==> src/rtl/mouse_pkg.sv <==
// Shared types for the PS/2 mouse packet framer and cursor accumulator.
package mouse_pkg;

  // Byte 0 of every movement packet has this bit hard-wired to 1.
  localparam int ALWAYS1_BIT = 3;

  typedef enum logic [1:0] {
    WAIT_B0,
    WAIT_B1,
    WAIT_B2,
    APPLY
  } mouse_frame_state_t;

  typedef struct packed {
    logic       y_ovf;
    logic       x_ovf;
    logic       y_sign;
    logic       x_sign;
    logic       always_1;
    logic       middle;
    logic       right;
    logic       left;
    logic [7:0] x_move;
    logic [7:0] y_move;
  } mouse_packet_t;

endpackage

==> src/rtl/ps2_mouse_cursor_if.sv <==
// Byte-stream input and decoded cursor output bundle for ps2_mouse_cursor.
interface ps2_mouse_cursor_if;
  import mouse_pkg::*;

  // byte_valid qualifies byte_data for exactly one cycle; there is no ready,
  // so the consumer either takes the byte on that edge or drops it.
  logic               stream_en;
  logic               byte_valid;
  logic [7:0]         byte_data;
  logic               pkt_valid;
  logic [2:0]         buttons;
  logic [8:0]         dx;
  logic [8:0]         dy;
  logic [9:0]         cursor_x;
  logic [9:0]         cursor_y;
  logic               sync_err;
  mouse_frame_state_t frame_state;

  modport master (
    output stream_en, byte_valid, byte_data,
    input  pkt_valid, buttons, dx, dy, cursor_x, cursor_y, sync_err, frame_state
  );

  modport slave (
    input  stream_en, byte_valid, byte_data,
    output pkt_valid, buttons, dx, dy, cursor_x, cursor_y, sync_err, frame_state
  );

endinterface

==> src/rtl/mouse_axis_accum.sv <==
// One cursor axis: signed add (or subtract) of a 9-bit delta, clamped to 0..LIMIT-1.
module mouse_axis_accum #(
  parameter int LIMIT    = 640,
  parameter bit SUBTRACT = 1'b0
) (
  input  logic [9:0] pos,
  input  logic [8:0] delta,
  output logic [9:0] pos_next
);

  localparam logic signed [11:0] MAX_POS = 12'(LIMIT - 1);

  logic signed [11:0] pos_ext;
  logic signed [11:0] delta_ext;
  logic signed [11:0] sum;

  // 12 bits hold 0..1023 +/- 256 without wrapping, so the clamp sees the true sum.
  always_comb begin
    pos_ext   = $signed({2'b00, pos});
    delta_ext = $signed({{3{delta[8]}}, delta});
    sum       = SUBTRACT ? (pos_ext - delta_ext) : (pos_ext + delta_ext);
    if (sum < 12'sd0) begin
      pos_next = '0;
    end else if (sum > MAX_POS) begin
      pos_next = MAX_POS[9:0];
    end else begin
      pos_next = sum[9:0];
    end
  end

endmodule

==> src/rtl/ps2_mouse_cursor.sv <==
// Frames 3-byte PS/2 mouse packets and accumulates a clamped cursor position.
// Optional mid-packet idle timeout: define MOUSE_PKT_TIMEOUT_EN.
module ps2_mouse_cursor
  import mouse_pkg::*;
#(
  parameter int H_RES  = 640,
  parameter int V_RES  = 480,
  parameter int INIT_X = 320,
`ifdef MOUSE_PKT_TIMEOUT_EN
  parameter int TIMEOUT_CYCLES = 250000,
`endif
  parameter int INIT_Y = 240
) (
  input logic               clk,
  input logic               rst,
  ps2_mouse_cursor_if.slave bus
);

  mouse_frame_state_t state, state_next;
  mouse_packet_t      pkt;
  logic               load_b0, load_b1, load_b2;
  logic               sync_err_next;
  logic               apply;
  logic               timeout;

  logic               pkt_valid_q;
  logic               sync_err_q;
  logic [2:0]         buttons_q;
  logic [8:0]         dx_q, dy_q;
  logic [9:0]         cursor_x_q, cursor_y_q;
  logic [8:0]         dx_dec, dy_dec;
  logic [9:0]         cursor_x_next, cursor_y_next;

`ifdef MOUSE_PKT_TIMEOUT_EN
  localparam int CNT_W = $clog2(TIMEOUT_CYCLES + 1);
  logic [CNT_W-1:0] idle_cnt;
  logic             mid_packet;

  assign mid_packet = (state == WAIT_B1) || (state == WAIT_B2);
  assign timeout    = mid_packet && (idle_cnt == CNT_W'(TIMEOUT_CYCLES));

  always_ff @(posedge clk or negedge rst) begin
    if (!rst) begin
      idle_cnt <= '0;
    end else if (bus.byte_valid || !mid_packet) begin
      idle_cnt <= '0;
    end else if (!timeout) begin
      idle_cnt <= idle_cnt + 1'b1;
    end
  end
`else
  assign timeout = 1'b0;
`endif

  // APPLY always finishes, even if stream_en drops in the same cycle.
  always_comb begin
    state_next    = state;
    load_b0       = 1'b0;
    load_b1       = 1'b0;
    load_b2       = 1'b0;
    sync_err_next = 1'b0;
    case (state)
      WAIT_B0: begin
        if (bus.stream_en && bus.byte_valid) begin
          if (bus.byte_data[ALWAYS1_BIT]) begin
            load_b0    = 1'b1;
            state_next = WAIT_B1;
          end else begin
            sync_err_next = 1'b1;
          end
        end
      end
      WAIT_B1: begin
        if (!bus.stream_en) begin
          state_next = WAIT_B0;
        end else if (bus.byte_valid) begin
          load_b1    = 1'b1;
          state_next = WAIT_B2;
        end else if (timeout) begin
          sync_err_next = 1'b1;
          state_next    = WAIT_B0;
        end
      end
      WAIT_B2: begin
        if (!bus.stream_en) begin
          state_next = WAIT_B0;
        end else if (bus.byte_valid) begin
          load_b2    = 1'b1;
          state_next = APPLY;
        end else if (timeout) begin
          sync_err_next = 1'b1;
          state_next    = WAIT_B0;
        end
      end
      APPLY:   state_next = WAIT_B0;
      default: state_next = WAIT_B0;
    endcase
  end

  assign apply  = (state == APPLY) && pkt.always_1;
  assign dx_dec = pkt.x_ovf ? 9'd0 : {pkt.x_sign, pkt.x_move};
  assign dy_dec = pkt.y_ovf ? 9'd0 : {pkt.y_sign, pkt.y_move};

  mouse_axis_accum #(.LIMIT(H_RES), .SUBTRACT(1'b0)) u_accum_x (
    .pos      (cursor_x_q),
    .delta    (dx_dec),
    .pos_next (cursor_x_next)
  );

  // Screen Y grows downward while PS/2 Y is positive upward.
  mouse_axis_accum #(.LIMIT(V_RES), .SUBTRACT(1'b1)) u_accum_y (
    .pos      (cursor_y_q),
    .delta    (dy_dec),
    .pos_next (cursor_y_next)
  );

  always_ff @(posedge clk or negedge rst) begin
    if (!rst) begin
      state       <= WAIT_B0;
      pkt         <= '0;
      pkt_valid_q <= 1'b0;
      sync_err_q  <= 1'b0;
      buttons_q   <= '0;
      dx_q        <= '0;
      dy_q        <= '0;
      cursor_x_q  <= 10'(INIT_X);
      cursor_y_q  <= 10'(INIT_Y);
    end else begin
      state       <= state_next;
      sync_err_q  <= sync_err_next;
      pkt_valid_q <= apply;
      if (load_b0) begin
        {pkt.y_ovf, pkt.x_ovf, pkt.y_sign, pkt.x_sign,
         pkt.always_1, pkt.middle, pkt.right, pkt.left} <= bus.byte_data;
      end
      if (load_b1) pkt.x_move <= bus.byte_data;
      if (load_b2) pkt.y_move <= bus.byte_data;
      if (apply) begin
        buttons_q  <= {pkt.middle, pkt.right, pkt.left};
        dx_q       <= dx_dec;
        dy_q       <= dy_dec;
        cursor_x_q <= cursor_x_next;
        cursor_y_q <= cursor_y_next;
      end
    end
  end

  assign bus.pkt_valid   = pkt_valid_q;
  assign bus.sync_err    = sync_err_q;
  assign bus.buttons     = buttons_q;
  assign bus.dx          = dx_q;
  assign bus.dy          = dy_q;
  assign bus.cursor_x    = cursor_x_q;
  assign bus.cursor_y    = cursor_y_q;
  assign bus.frame_state = state;

endmodule

==> src/flat_wrapper.sv <==
// flat-port wrapper written by rule: the top's interface ports become plain ports
module ps2_mouse_cursor_flat import mouse_pkg::*;
#(
  parameter int H_RES  = 640,
  parameter int V_RES  = 480,
  parameter int INIT_X = 320,

  parameter int INIT_Y = 240
)
  (clk, rst, bus_stream_en, bus_byte_valid, bus_byte_data, bus_pkt_valid, bus_buttons, bus_dx, bus_dy, bus_cursor_x, bus_cursor_y, bus_sync_err, bus_frame_state);
  ps2_mouse_cursor_if bus_i ();
  input logic clk;
  input logic rst;
  input wire logic [$bits(bus_i.stream_en)-1:0] bus_stream_en;
  input wire logic [$bits(bus_i.byte_valid)-1:0] bus_byte_valid;
  input wire logic [$bits(bus_i.byte_data)-1:0] bus_byte_data;
  output wire logic [$bits(bus_i.pkt_valid)-1:0] bus_pkt_valid;
  output wire logic [$bits(bus_i.buttons)-1:0] bus_buttons;
  output wire logic [$bits(bus_i.dx)-1:0] bus_dx;
  output wire logic [$bits(bus_i.dy)-1:0] bus_dy;
  output wire logic [$bits(bus_i.cursor_x)-1:0] bus_cursor_x;
  output wire logic [$bits(bus_i.cursor_y)-1:0] bus_cursor_y;
  output wire logic [$bits(bus_i.sync_err)-1:0] bus_sync_err;
  output wire logic [$bits(bus_i.frame_state)-1:0] bus_frame_state;
  assign bus_i.stream_en = bus_stream_en;
  assign bus_i.byte_valid = bus_byte_valid;
  assign bus_i.byte_data = bus_byte_data;
  assign bus_pkt_valid = bus_i.pkt_valid;
  assign bus_buttons = bus_i.buttons;
  assign bus_dx = bus_i.dx;
  assign bus_dy = bus_i.dy;
  assign bus_cursor_x = bus_i.cursor_x;
  assign bus_cursor_y = bus_i.cursor_y;
  assign bus_sync_err = bus_i.sync_err;
  assign bus_frame_state = bus_i.frame_state;
  ps2_mouse_cursor #(.H_RES(H_RES), .V_RES(V_RES), .INIT_X(INIT_X), .INIT_Y(INIT_Y)) u_core (.clk(clk), .rst(rst), .bus(bus_i));
endmodule
==> config.mk <==
export PLATFORM = asap7
export DESIGN_NAME = ps2_mouse_cursor_flat
export DESIGN_NICKNAME = d
export VERILOG_FILES = /design/src/rtl/mouse_pkg.sv /design/src/rtl/ps2_mouse_cursor_if.sv /design/src/rtl/mouse_axis_accum.sv /design/src/rtl/ps2_mouse_cursor.sv /design/src/flat_wrapper.sv
export SDC_FILE = /design/constraint.sdc
export NUM_CORES = 1
export LEC_CHECK = 0
export ABC_AREA = 1
export BUFFER_PORTS_ARGS = -buffer_cell BUFx4_ASAP7_75t_R
export CAP_MARGIN = 20
export CORE_MARGIN = 2
export CORE_UTILIZATION = 30
export CORNER = BC
export CTS_BUF_LIST = BUFx16f_ASAP7_75t_R
export DETAILED_ROUTE_END_ITERATION = 10
export PLACE_DENSITY_LB_ADDON = 0.2
export SYNTH_ARGS = -nofsm -noshare
export SYNTH_HDL_FRONTEND = slang
export SYNTH_SLANG_ARGS = --single-unit
==> constraint.sdc <==
# times in ps, capacitances in fF
create_clock -name clk -period 670 [get_ports clk]
set_input_delay 134 -clock clk [delete_from_list [all_inputs] [get_ports clk]]
set_output_delay 134 -clock clk [all_outputs]
set_load 1 [all_outputs]
==> impl_metrics.tcl, run 1 <==
set metrics [dict create \
    finalSetupViolations 0 \
    drc 0 \
    fp.dieW_um 19.1 \
    drt_iter0_drc 21 \
    fill_cells 1161 \
    slew_viol_final 0 \
    die_h_um 19.1 \
    critPathSlowestCell "INVx1" \
    synth-seq-cells 68 \
    cp_top_family "buffers and inverters" \
    status "finished clean" \
    routed_wirelength_um 1420 \
    multi_input_area_um2 36.5 \
    finalCriticalPeriod_ps 393 \
    fin_crit_sh_pct 58.7 \
    crit_path_max_incr_delay_ps 109 \
    clockBufferDepth 2 \
    h-tree-depth 3 \
    path_clk_slew_ps 9 \
    slew_headroom_pct 30.7 \
    tns_ps 0 \
    rsz0062_at_grt "no" \
    dr.pass1.iters 3 \
    irDropWorstVdd_mv 3.44 \
    port_buffers 55 \
    vias 4475 \
    p_per_area_mw_per_mm2 15200 \
    syn_inst 525 \
    cts.repair.resized 0 \
    yosysWarnings 1 \
    cp.arrival_ps 415 \
    final_hold_viol_count 0 \
    overflow 0 \
    final_nets 658 \
    grt_pass1_wl_um 2300 \
    dieArea_um2 365 \
    clk_latency_ps 37 \
    rows 55 \
    wl_per_cell_um 1.88 \
    yosysSeqAreaShare_pct 37.7 \
    async_flop_share_pct 100 \
    finalClockSkew_ps 2.63 \
    ant_nets 0 \
    clock-sinks 68 \
    end_kind "flop" \
    worst-path-buf-inv 3 \
    setup_ws_ps 277 \
    finalPower_uw 1250 \
    critPathMaxFanout 39 \
    drive_gt1_share_pct 21.4 \
    hp-class "flop to flop" \
    hold_buffers 0 \
    dp_slack_ps 277 \
    viasPerCell 5.90 \
    place_inst 743 \
    num_antenna_cells 0 \
    grt_usage_pct 4.94 \
    worstMarginPinSlew_ps 222 \
    synth_ff_type "DFFASRHQNx1" \
    synthesis.area_um2 68.4 \
    hpwlAfterDp_um 1140 \
    p_leak_uw 0.0429 \
    cts_root_buffer "BUFx16f" \
    cp_cell_sequence "INVx1, AND3x1, BUFx3, INVx1, AOI21x1, OAI21x1, NAND2x1" \
    cts_buffers 9 \
    yosysUniqueCellTypes 38 \
    regArea_um2 25.8 \
    syn_avg_cell_area_um2 0.130 \
    place_congestion 0.542 \
    cp-start-kind "flop" \
    cts_tree "done" \
    areaGrowthSynthToFinish_pct 20.1 \
    critical_path_required_ps 692 \
    max-cap-violations 0 \
    criticalPathCategory "flop to flop" \
    final_cell_count_no_fill 759 \
    grt_pass1_vias 4330 \
    critPathMostFrequentCell "INVx1" \
    start_util_pct 30.7 \
    io_pins 57 \
    grt_start_max_net_pins 69 \
    max_freq_mhz 2540 \
    coreArea_um2 223 \
    postCtsSetupBuffers 0 \
]
[metal layers]
| metal | routed length (µm) | up-vias | GRT usage [%] |
|---|---|---|---|
| M3 | 709 | 137 | 9.86 |
| M5 | 45 | 0 | 1.58 |
| M7 | 0 | - | 0 |
| M6 | 0 | 0 | 0 |
| M2 | 582 | 2500 | 10.9 |
| M4 | 86 | 45 | 1.66 |
| M1 | - | 1793 | - |
[area by class of cell]
class	instances	area share [%]
multi-input combinational	343	44.4
sequential	68	31.4
timing repair buffer	56	6.94
inverter	97	5.61
tap	110	3.90
tie	69	3.67
clock buffer	9	3.51
clock inverter	7	0.639
[power by group]
| part | internal (µW) | switching [µW] |
|---|---|---|
| clock network | 127 | 75.8 |
| registers | 225 | 75.4 |
| logic | 322 | 427 |
| total | 674 | 578 |
[cells in the final DEF (no fill, tap or decap), types with 2 or more instances in the layout]
| cell type | netlist | final |
|---|---|---|
| OAI22x1 | 3 | 3 |
| DFFASRHQNx1 | 68 | 68 |
| XOR2x1 | 2 | 2 |
| AO21x1 | 55 | 55 |
| AOI21x1 | 29 | 29 |
| NOR2x1 | 70 | 70 |
| NOR2x2 | 12 | 12 |
| OA21x2 | 3 | 3 |
| OR2x2 | 2 | 2 |
| BUFx4 | 0 | 55 |
| OAI21x1 | 42 | 42 |
| INVx2 | 7 | 10 |
| NAND2x2 | 10 | 10 |
| BUFx16f | 0 | 9 |
| FAx1 | 2 | 2 |
| XOR2x2 | 16 | 16 |
| TIEHIx1 | 1 | 68 |
| AND2x2 | 5 | 5 |
| INVx4 | 0 | 2 |
| XNOR2x2 | 3 | 3 |
| XNOR2x1 | 2 | 2 |
| INVx3 | 3 | 4 |
| AND3x1 | 13 | 13 |
| NAND3x1 | 5 | 5 |
| INVx1 | 85 | 85 |
| NAND2x1 | 58 | 58 |
| NOR3x1 | 3 | 3 |
[path summary, 6_finish.rpt]
check / cells past startpoint / to / slack (ps) / start
min reg2reg: 1 / u_core.bus.cursor_x[7]$_DFFE_PN0P_ / 46 / u_core.bus.cursor_x[7]$_DFFE_PN0P_
max reg2reg: 7 / u_core.bus.cursor_x[1]$_DFFE_PN0P_ / 277 / u_core.bus.frame_state[0]$_DFFE_PN0P_
min: 1 / u_core.bus.cursor_x[7]$_DFFE_PN0P_ / 46 / u_core.bus.cursor_x[7]$_DFFE_PN0P_
max in group asynchronous: 1 / u_core.bus.cursor_x[8]$_DFFE_PN1P_ / 478 / rst
max: 7 / u_core.bus.cursor_x[1]$_DFFE_PN0P_ / 277 / u_core.bus.frame_state[0]$_DFFE_PN0P_
min in group asynchronous: 1 / u_core.bus.dx[0]$_DFFE_PN0P_ / 119 / rst
[kinds of logic after synthesis]
kind of cell    share of synthesized area, %
compound gates                          21.2
xor+xnor                                5.48
flops                                   37.7
fa+ha+maj                              0.597
buf+inv                                 8.93
other cells                            0.128
simple gates                            26.0
[synth_stat cells, drive strengths merged (6+ instances only)]
master     instances  area [µm²]
AND3              14        1.24
NOR2              82        7.87
BUF               15        1.50
INV               97        4.61
NAND2             68        6.53
AND2               6       0.583
AO21              56        4.91
XOR2              18        2.92
OAI21             42        4.90
AOI21             29        3.38
DFFASRHQN         68        25.8
[sequential cells by signal (all words and copies together), names as in the netlist]
signal and cells:
u_core.bus.frame_state 2, u_core.bus.cursor_y 9, u_core.pkt 24, u_core.bus.dx 9, u_core.bus.pkt_valid 1, u_core.bus.sync_err 1
u_core.bus.dy 9, u_core.bus.cursor_x 10, u_core.bus.buttons 3
[through the flow]
step / util (%) / instance area [µm²] / hold slack [ps]
finish: 36.9 / 82.2 / 45.8
global route: 36.9 / 82.2 / 47.0
CTS: 36.9 / 82.2 / 45.3
detailed placement: 35.3 / 78.8 / 44.4
global placement: 35.3 / 78.8 / 44.5
floorplan: - / 71.4 / 42.6
(Power assumes the default switching activity.)
==> run 2, diff against run 1 <==
clock period = 370 ps   (was 670 ps; I/O delays follow)
==> run 2 against run 1 <==
Core utilization rose by 0.085 points. Clock power grew 76%. Setup slack worse by 210 ps. Critical endpoint is now u_core.bus.cursor_x[7]$_DFFE_PN0P_. Routed wire length fell by 0.28%. Design area grew 0.23%. Die area did not move. Critical path depth up 3. Register-to-register slack got worse by 210 ps. Highest routed layer unchanged. Non-clock buffer count increased by 3. Global-route usage barely moved. Cell count rose by 0.26%.
==> impl_metrics.tcl, run 2 (synthesized netlist as in run 1, its figures left out) <==
set metrics [dict create \
    status "finished clean" \
    finalCriticalPeriod_ps 302 \
    crit_path_start "u_core.pkt[22]$_DFFE_PN0P_" \
    start_util_pct 30.7 \
    r2r_start "u_core.pkt[22]$_DFFE_PN0P_" \
    drive_gt1_share_pct 21.5 \
    slew_headroom_pct 54.0 \
    setup_ws_ps 67.6 \
    final_hold_viol_count 0 \
    areaGrowthSynthToFinish_pct 20.4 \
    drc 0 \
    cts.repair.resized 0 \
    cts_root_buffer "BUFx16f" \
    cp.arrival_ps 323 \
    worstMarginPinSlew_ps 147 \
    p_leak_uw 0.0433 \
    die_h_um 19.1 \
    grt_busiest_layer "M2" \
    regMostFlops "u_core.pkt" \
    m2_usage_pct 10.6 \
    tns_ps 0 \
    fin_crit_sh_pct 81.7 \
    finalClockSkew_ps 4.77 \
    end_kind "flop" \
    routed_wirelength_um 1420 \
    h-tree-depth 3 \
    dp_slack_ps 70.4 \
    overflow 0 \
    num_antenna_cells 0 \
    hold_depth 1 \
    critPathMaxFanout 10 \
    irDropWorstVdd_mv 5.66 \
    vias 4513 \
    criticalPathCategory "flop to flop" \
    final_nets 661 \
    cts_buffers 9 \
    port_buffers 55 \
    hp-class "flop to flop" \
    clk_latency_ps 39 \
    rsz0062_at_grt "no" \
    worstHoldStart "u_core.bus.cursor_x[8]$_DFFE_PN1P_" \
    finalSetupViolations 0 \
    max_freq_mhz 3310 \
    clockBufferDepth 2 \
    dieArea_um2 365 \
    grt_usage_pct 4.90 \
    critical_path_required_ps 391 \
    viasPerCell 5.93 \
    ff2ff_path_depth 10 \
    cts_tree "done" \
    ant_nets 0 \
    grt_start_max_net_pins 69 \
    cp-start-kind "flop" \
    dr.pass1.iters 2 \
    hold_buffers 0 \
    place_congestion 0.564 \
    max-cap-violations 0 \
    largest_register_ffs 24 \
    layout_common_cells "86 x INVx1, 70 x NOR2x1, 68 x DFFASRHQNx1, 68 x TIEHIx1, 58 x NAND2x1" \
    grt_pass1_wl_um 2290 \
    grt_use_m3_pct 9.89 \
    path_clk_slew_ps 9 \
    io_pins 57 \
    slew_viol_final 0 \
    p_per_area_mw_per_mm2 27400 \
    r2r_setup_slack_ps 68 \
    fp.dieW_um 19.1 \
    grt_pass1_vias 4302 \
    coreArea_um2 223 \
    wl_per_cell_um 1.87 \
    final_common_cell "INVx1" \
    clock-sinks 68 \
    postCtsSetupBuffers 0 \
    m4_usage_pct 1.85 \
    rows 55 \
    hpwlAfterDp_um 1120 \
    drt_iter0_drc 79 \
]
==> run 2: cell count changes in the layout (fill, tap and decap cells not counted), sizes merged <==
cell  previous run  this run
INV            104       103
BUF             65        68
==> run 2: per-stage QoR <==
step	total power, µW	instances	cell area [µm²]	hold slack [ps]	utilization, %
floorplan	1700	592	71.4	42.6	-
global placement	1910	746	79.1	45.3	35.5
detailed placement	1920	746	79.1	45.2	35.5
CTS	2280	761	82.4	45.6	36.9
finish	2250	761	82.4	45.2	36.9
global route	2360	761	82.4	46.5	36.9
==> run 2: power by group <==
part           internal [µW]  switching, µW  leakage (µW)
clock network            227            130       0.00318
registers                408            116       0.00751
logic                    583            791        0.0326
==> run 2: area by class of cell <==
class                      count  area [µm²]
sequential                    68        25.8
clock inverter                 6       0.394
clock buffer                   9        2.89
inverter                      97        4.61
fill                        1123         141
tap                          110        3.21
tie                           69        3.02
timing repair buffer          59        6.02
multi-input combinational    343        36.5
==> run 2: path summary, 6_finish.rpt <==
kind,to
min in group asynchronous,u_core.bus.frame_state[0]$_DFFE_PN0P_
worst max register to register,u_core.bus.cursor_x[7]$_DFFE_PN0P_
max in group asynchronous,u_core.bus.cursor_y[7]$_DFFE_PN1P_
worst max-delay path,u_core.bus.cursor_x[7]$_DFFE_PN0P_
worst min register to register,u_core.bus.cursor_x[8]$_DFFE_PN1P_
worst min-delay path,u_core.bus.cursor_x[8]$_DFFE_PN1P_
==> run 2: layer usage <==
layer | wire length, µm | up-vias
M6 | 0 | 0
M5 | 49 | 0
M1 | - | 1796
M2 | 575 | 2513
M4 | 86 | 51
M3 | 709 | 153
M7 | 0 | -
==> run 2: worst max-delay path, cell delays in order (launching register included) <==
cell         delay [ps]
DFFASRHQNx1          66
INVx8                20
NOR2x1               22
FAx1                 31
NOR3x1               24
OAI21x1              20
OAI21x1              13
AOI21x1              16
XOR2x1               23
OAI21x1              32
OAI22x1              15
==> run 3, diff against run 2 <==
ABC_AREA = 0   (was 1)
clock period = 240 ps   (was 370 ps; I/O delays follow)
==> run 3 against run 2 <==
The flow now finishes with violations (setup timing). Routed wire length is 11% higher. Total power is 0.75% lower. Hold slack worse by 24 ps. Global-route usage is 0.69 points higher. Count of clock-buffer cells in the layout stayed put. Maximum frequency is 3.4% higher. Critical path type unchanged. Highest routed layer unchanged. Critical endpoint is now u_core.bus.cursor_x[1]$_DFFE_PN0P_.
==> impl_metrics.tcl, run 3 <==
set metrics [dict create \
    final_nets 703 \
    multi_input_area_um2 34.4 \
    yosysWarnings 1 \
    p_per_area_mw_per_mm2 25700 \
    fp.dieW_um 18.7 \
    final_common_cell "BUFx3" \
    finalClockSkew_ps 2.92 \
    path_clk_slew_ps 10 \
    grt_pass1_wl_um 2460 \
    failed_checks "setup timing" \
    hp-class "input pin to asynchronous set/reset pin" \
    ant_nets 0 \
    yosysTopAreaCellShare_pct 39.7 \
    m4_usage_pct 1.85 \
    clock-sinks 68 \
    dp_slack_ps -53.6 \
    cts_buffers 9 \
    h-tree-depth 3 \
    overflow 0 \
    slew_headroom_pct 66.1 \
    end_kind "flop" \
    slew_viol_final 0 \
    vias 5000 \
    routed_wirelength_um 1580 \
    largest_register_ffs 24 \
    synthTopCellsByCount "68 x AO21x1, 68 x DFFASRHQNx1, 61 x INVx1" \
    fill_cells 1113 \
    r2r_setup_slack_ps -53 \
    regMostFlops "u_core.pkt" \
    place_congestion 0.566 \
    max-cap-violations 0 \
    drc 0 \
    synth_top_area_cell "DFFASRHQNx1" \
    dr.pass1.iters 4 \
    hpwlAfterDp_um 1220 \
    hold_buffers 0 \
    cts_tree "done" \
    io_pins 57 \
    max_freq_mhz 3420 \
    coreArea_um2 209 \
    grt_pass1_vias 4818 \
    async_flop_share_pct 100 \
    synth-seq-cells 68 \
    ff2ff_path_depth 12 \
    critPathMaxFanout 7 \
    dieArea_um2 350 \
    clk_latency_ps 39 \
    setup_ws_ps -52.5 \
    holdWs_ps 21.6 \
    final_hold_viol_count 0 \
    worstMarginPinSlew_ps 108 \
    rsz0062_at_grt "yes" \
    cts_root_buffer "BUFx16f" \
    port_buffers 55 \
    regArea_um2 25.8 \
    p_leak_uw 0.0540 \
    syn_inst 480 \
    cp.arrival_ps 317 \
    grt_usage_pct 5.60 \
    synthesis.area_um2 64.9 \
    start_util_pct 31.0 \
    finalPower_uw 2240 \
    finalSetupViolations 19 \
    irDropWorstVdd_mv 6.44 \
    grt_busiest_layer "M2" \
    criticalPathCategory "flop to flop" \
    critical_path_required_ps 264 \
    final_util_pct 41.6 \
    die_h_um 18.7 \
    clockBufferDepth 2 \
    yosysUniqueCellTypes 40 \
    rows 53 \
    grt_use_m3_pct 11.8 \
    synth_ff_type "DFFASRHQNx1" \
    yosys-top-cells-area "DFFASRHQNx1 40%, AO21x1 9.2%, XNOR2x2 6.4%, AND2x2 5.4%, NOR2x1 4.7%" \
    num_antenna_cells 0 \
    yosysSeqAreaShare_pct 39.7 \
    drt_iter0_drc 126 \
    syn_avg_cell_area_um2 0.135 \
    status "finished with violations" \
    grt_start_max_net_pins 43 \
    areaGrowthSynthToFinish_pct 34.3 \
    layout_common_cells "91 x BUFx3, 68 x AO21x1, 68 x DFFASRHQNx1, 68 x TIEHIx1, 60 x INVx1" \
    viasPerCell 6.25 \
    m2_usage_pct 11.8 \
    drive_gt1_share_pct 45.7 \
    cp-start-kind "flop" \
    wl_per_cell_um 1.98 \
    fin_crit_sh_pct 122 \
    finalCriticalPeriod_ps 293 \
]
## run 3: routing by layer
metal	vias up	wire, µm
M2	2810	634
M6	0	0
M1	1934	-
M4	46	98
M3	210	803
M5	0	46
M7	-	0
## run 3: repair_timing
item                       in CTS  in global routing
gates cloned                    0                  1
gates resized for setup         1                  3
hold endpoints to repair        0                  0
setup endpoints to repair      19                 19
pin swaps                       8                  5
setup buffers                   3                  1
## run 3: power by group
part	switching, µW	internal, µW	total (µW)	leakage [µW]
clock network	218	354	572	0.00331
logic	470	676	1150	0.0433
registers	70.3	450	520	0.00737
total	758	1480	2240	0.0540
## run 3: cell families after synthesis
family / Yosys count / synth area share, %
fa+ha+maj: 8 / 1.84
other cells: 2 / 0.135
buf+inv: 90 / 7.64
compound gates: 144 / 23.6
xor+xnor: 35 / 8.69
simple gates: 133 / 18.4
flops: 68 / 39.7
## run 3: worst paths after layout
check	start	endpoint
min in group clk	bus_stream_en	u_core.bus.frame_state[0]$_DFFE_PN0P_
hold reg to reg	u_core.bus.dy[1]$_DFFE_PN0P_	u_core.bus.dy[1]$_DFFE_PN0P_
hold / removal	rst	u_core.bus.dx[3]$_DFFE_PN0P_
setup reg to reg	u_core.pkt[22]$_DFFE_PN0P_	u_core.bus.cursor_x[1]$_DFFE_PN0P_
max in group asynchronous	rst	u_core.pkt[20]$_DFFE_PN0P_
setup / recovery	u_core.pkt[22]$_DFFE_PN0P_	u_core.bus.cursor_x[1]$_DFFE_PN0P_
## run 3: cell type report
| class | instances | share of cell area (%) |
|---|---|---|
| clock buffer | 9 | 3.31 |
| clock inverter | 7 | 0.619 |
| inverter | 69 | 3.61 |
| multi-input combinational | 321 | 39.5 |
| sequential | 68 | 29.6 |
| tap | 106 | 3.55 |
| tie | 69 | 3.46 |
| timing repair buffer | 151 | 16.4 |
## run 3: critical path: stages, from the launching register on
cell	delay [ps]
DFFASRHQNx1	45
BUFx3	18
AND3x2	14
FAx1	20
INVx1	12
OA211x2	23
AO21x1	16
AO22x2	19
AO22x2	21
OA211x2	23
XNOR2x2	22
OA21x2	23
OA21x2	19
## run 3: metrics by stage
stage / cell area, µm² / std cells / setup TNS, ps
floorplan: 68.2 / 547 / -1319
global placement: 83.1 / 779 / -811
detailed placement: 83.1 / 779 / -862
CTS: 86.8 / 798 / -871
global route: 87.2 / 800 / -976
finish: 87.2 / 800 / -821
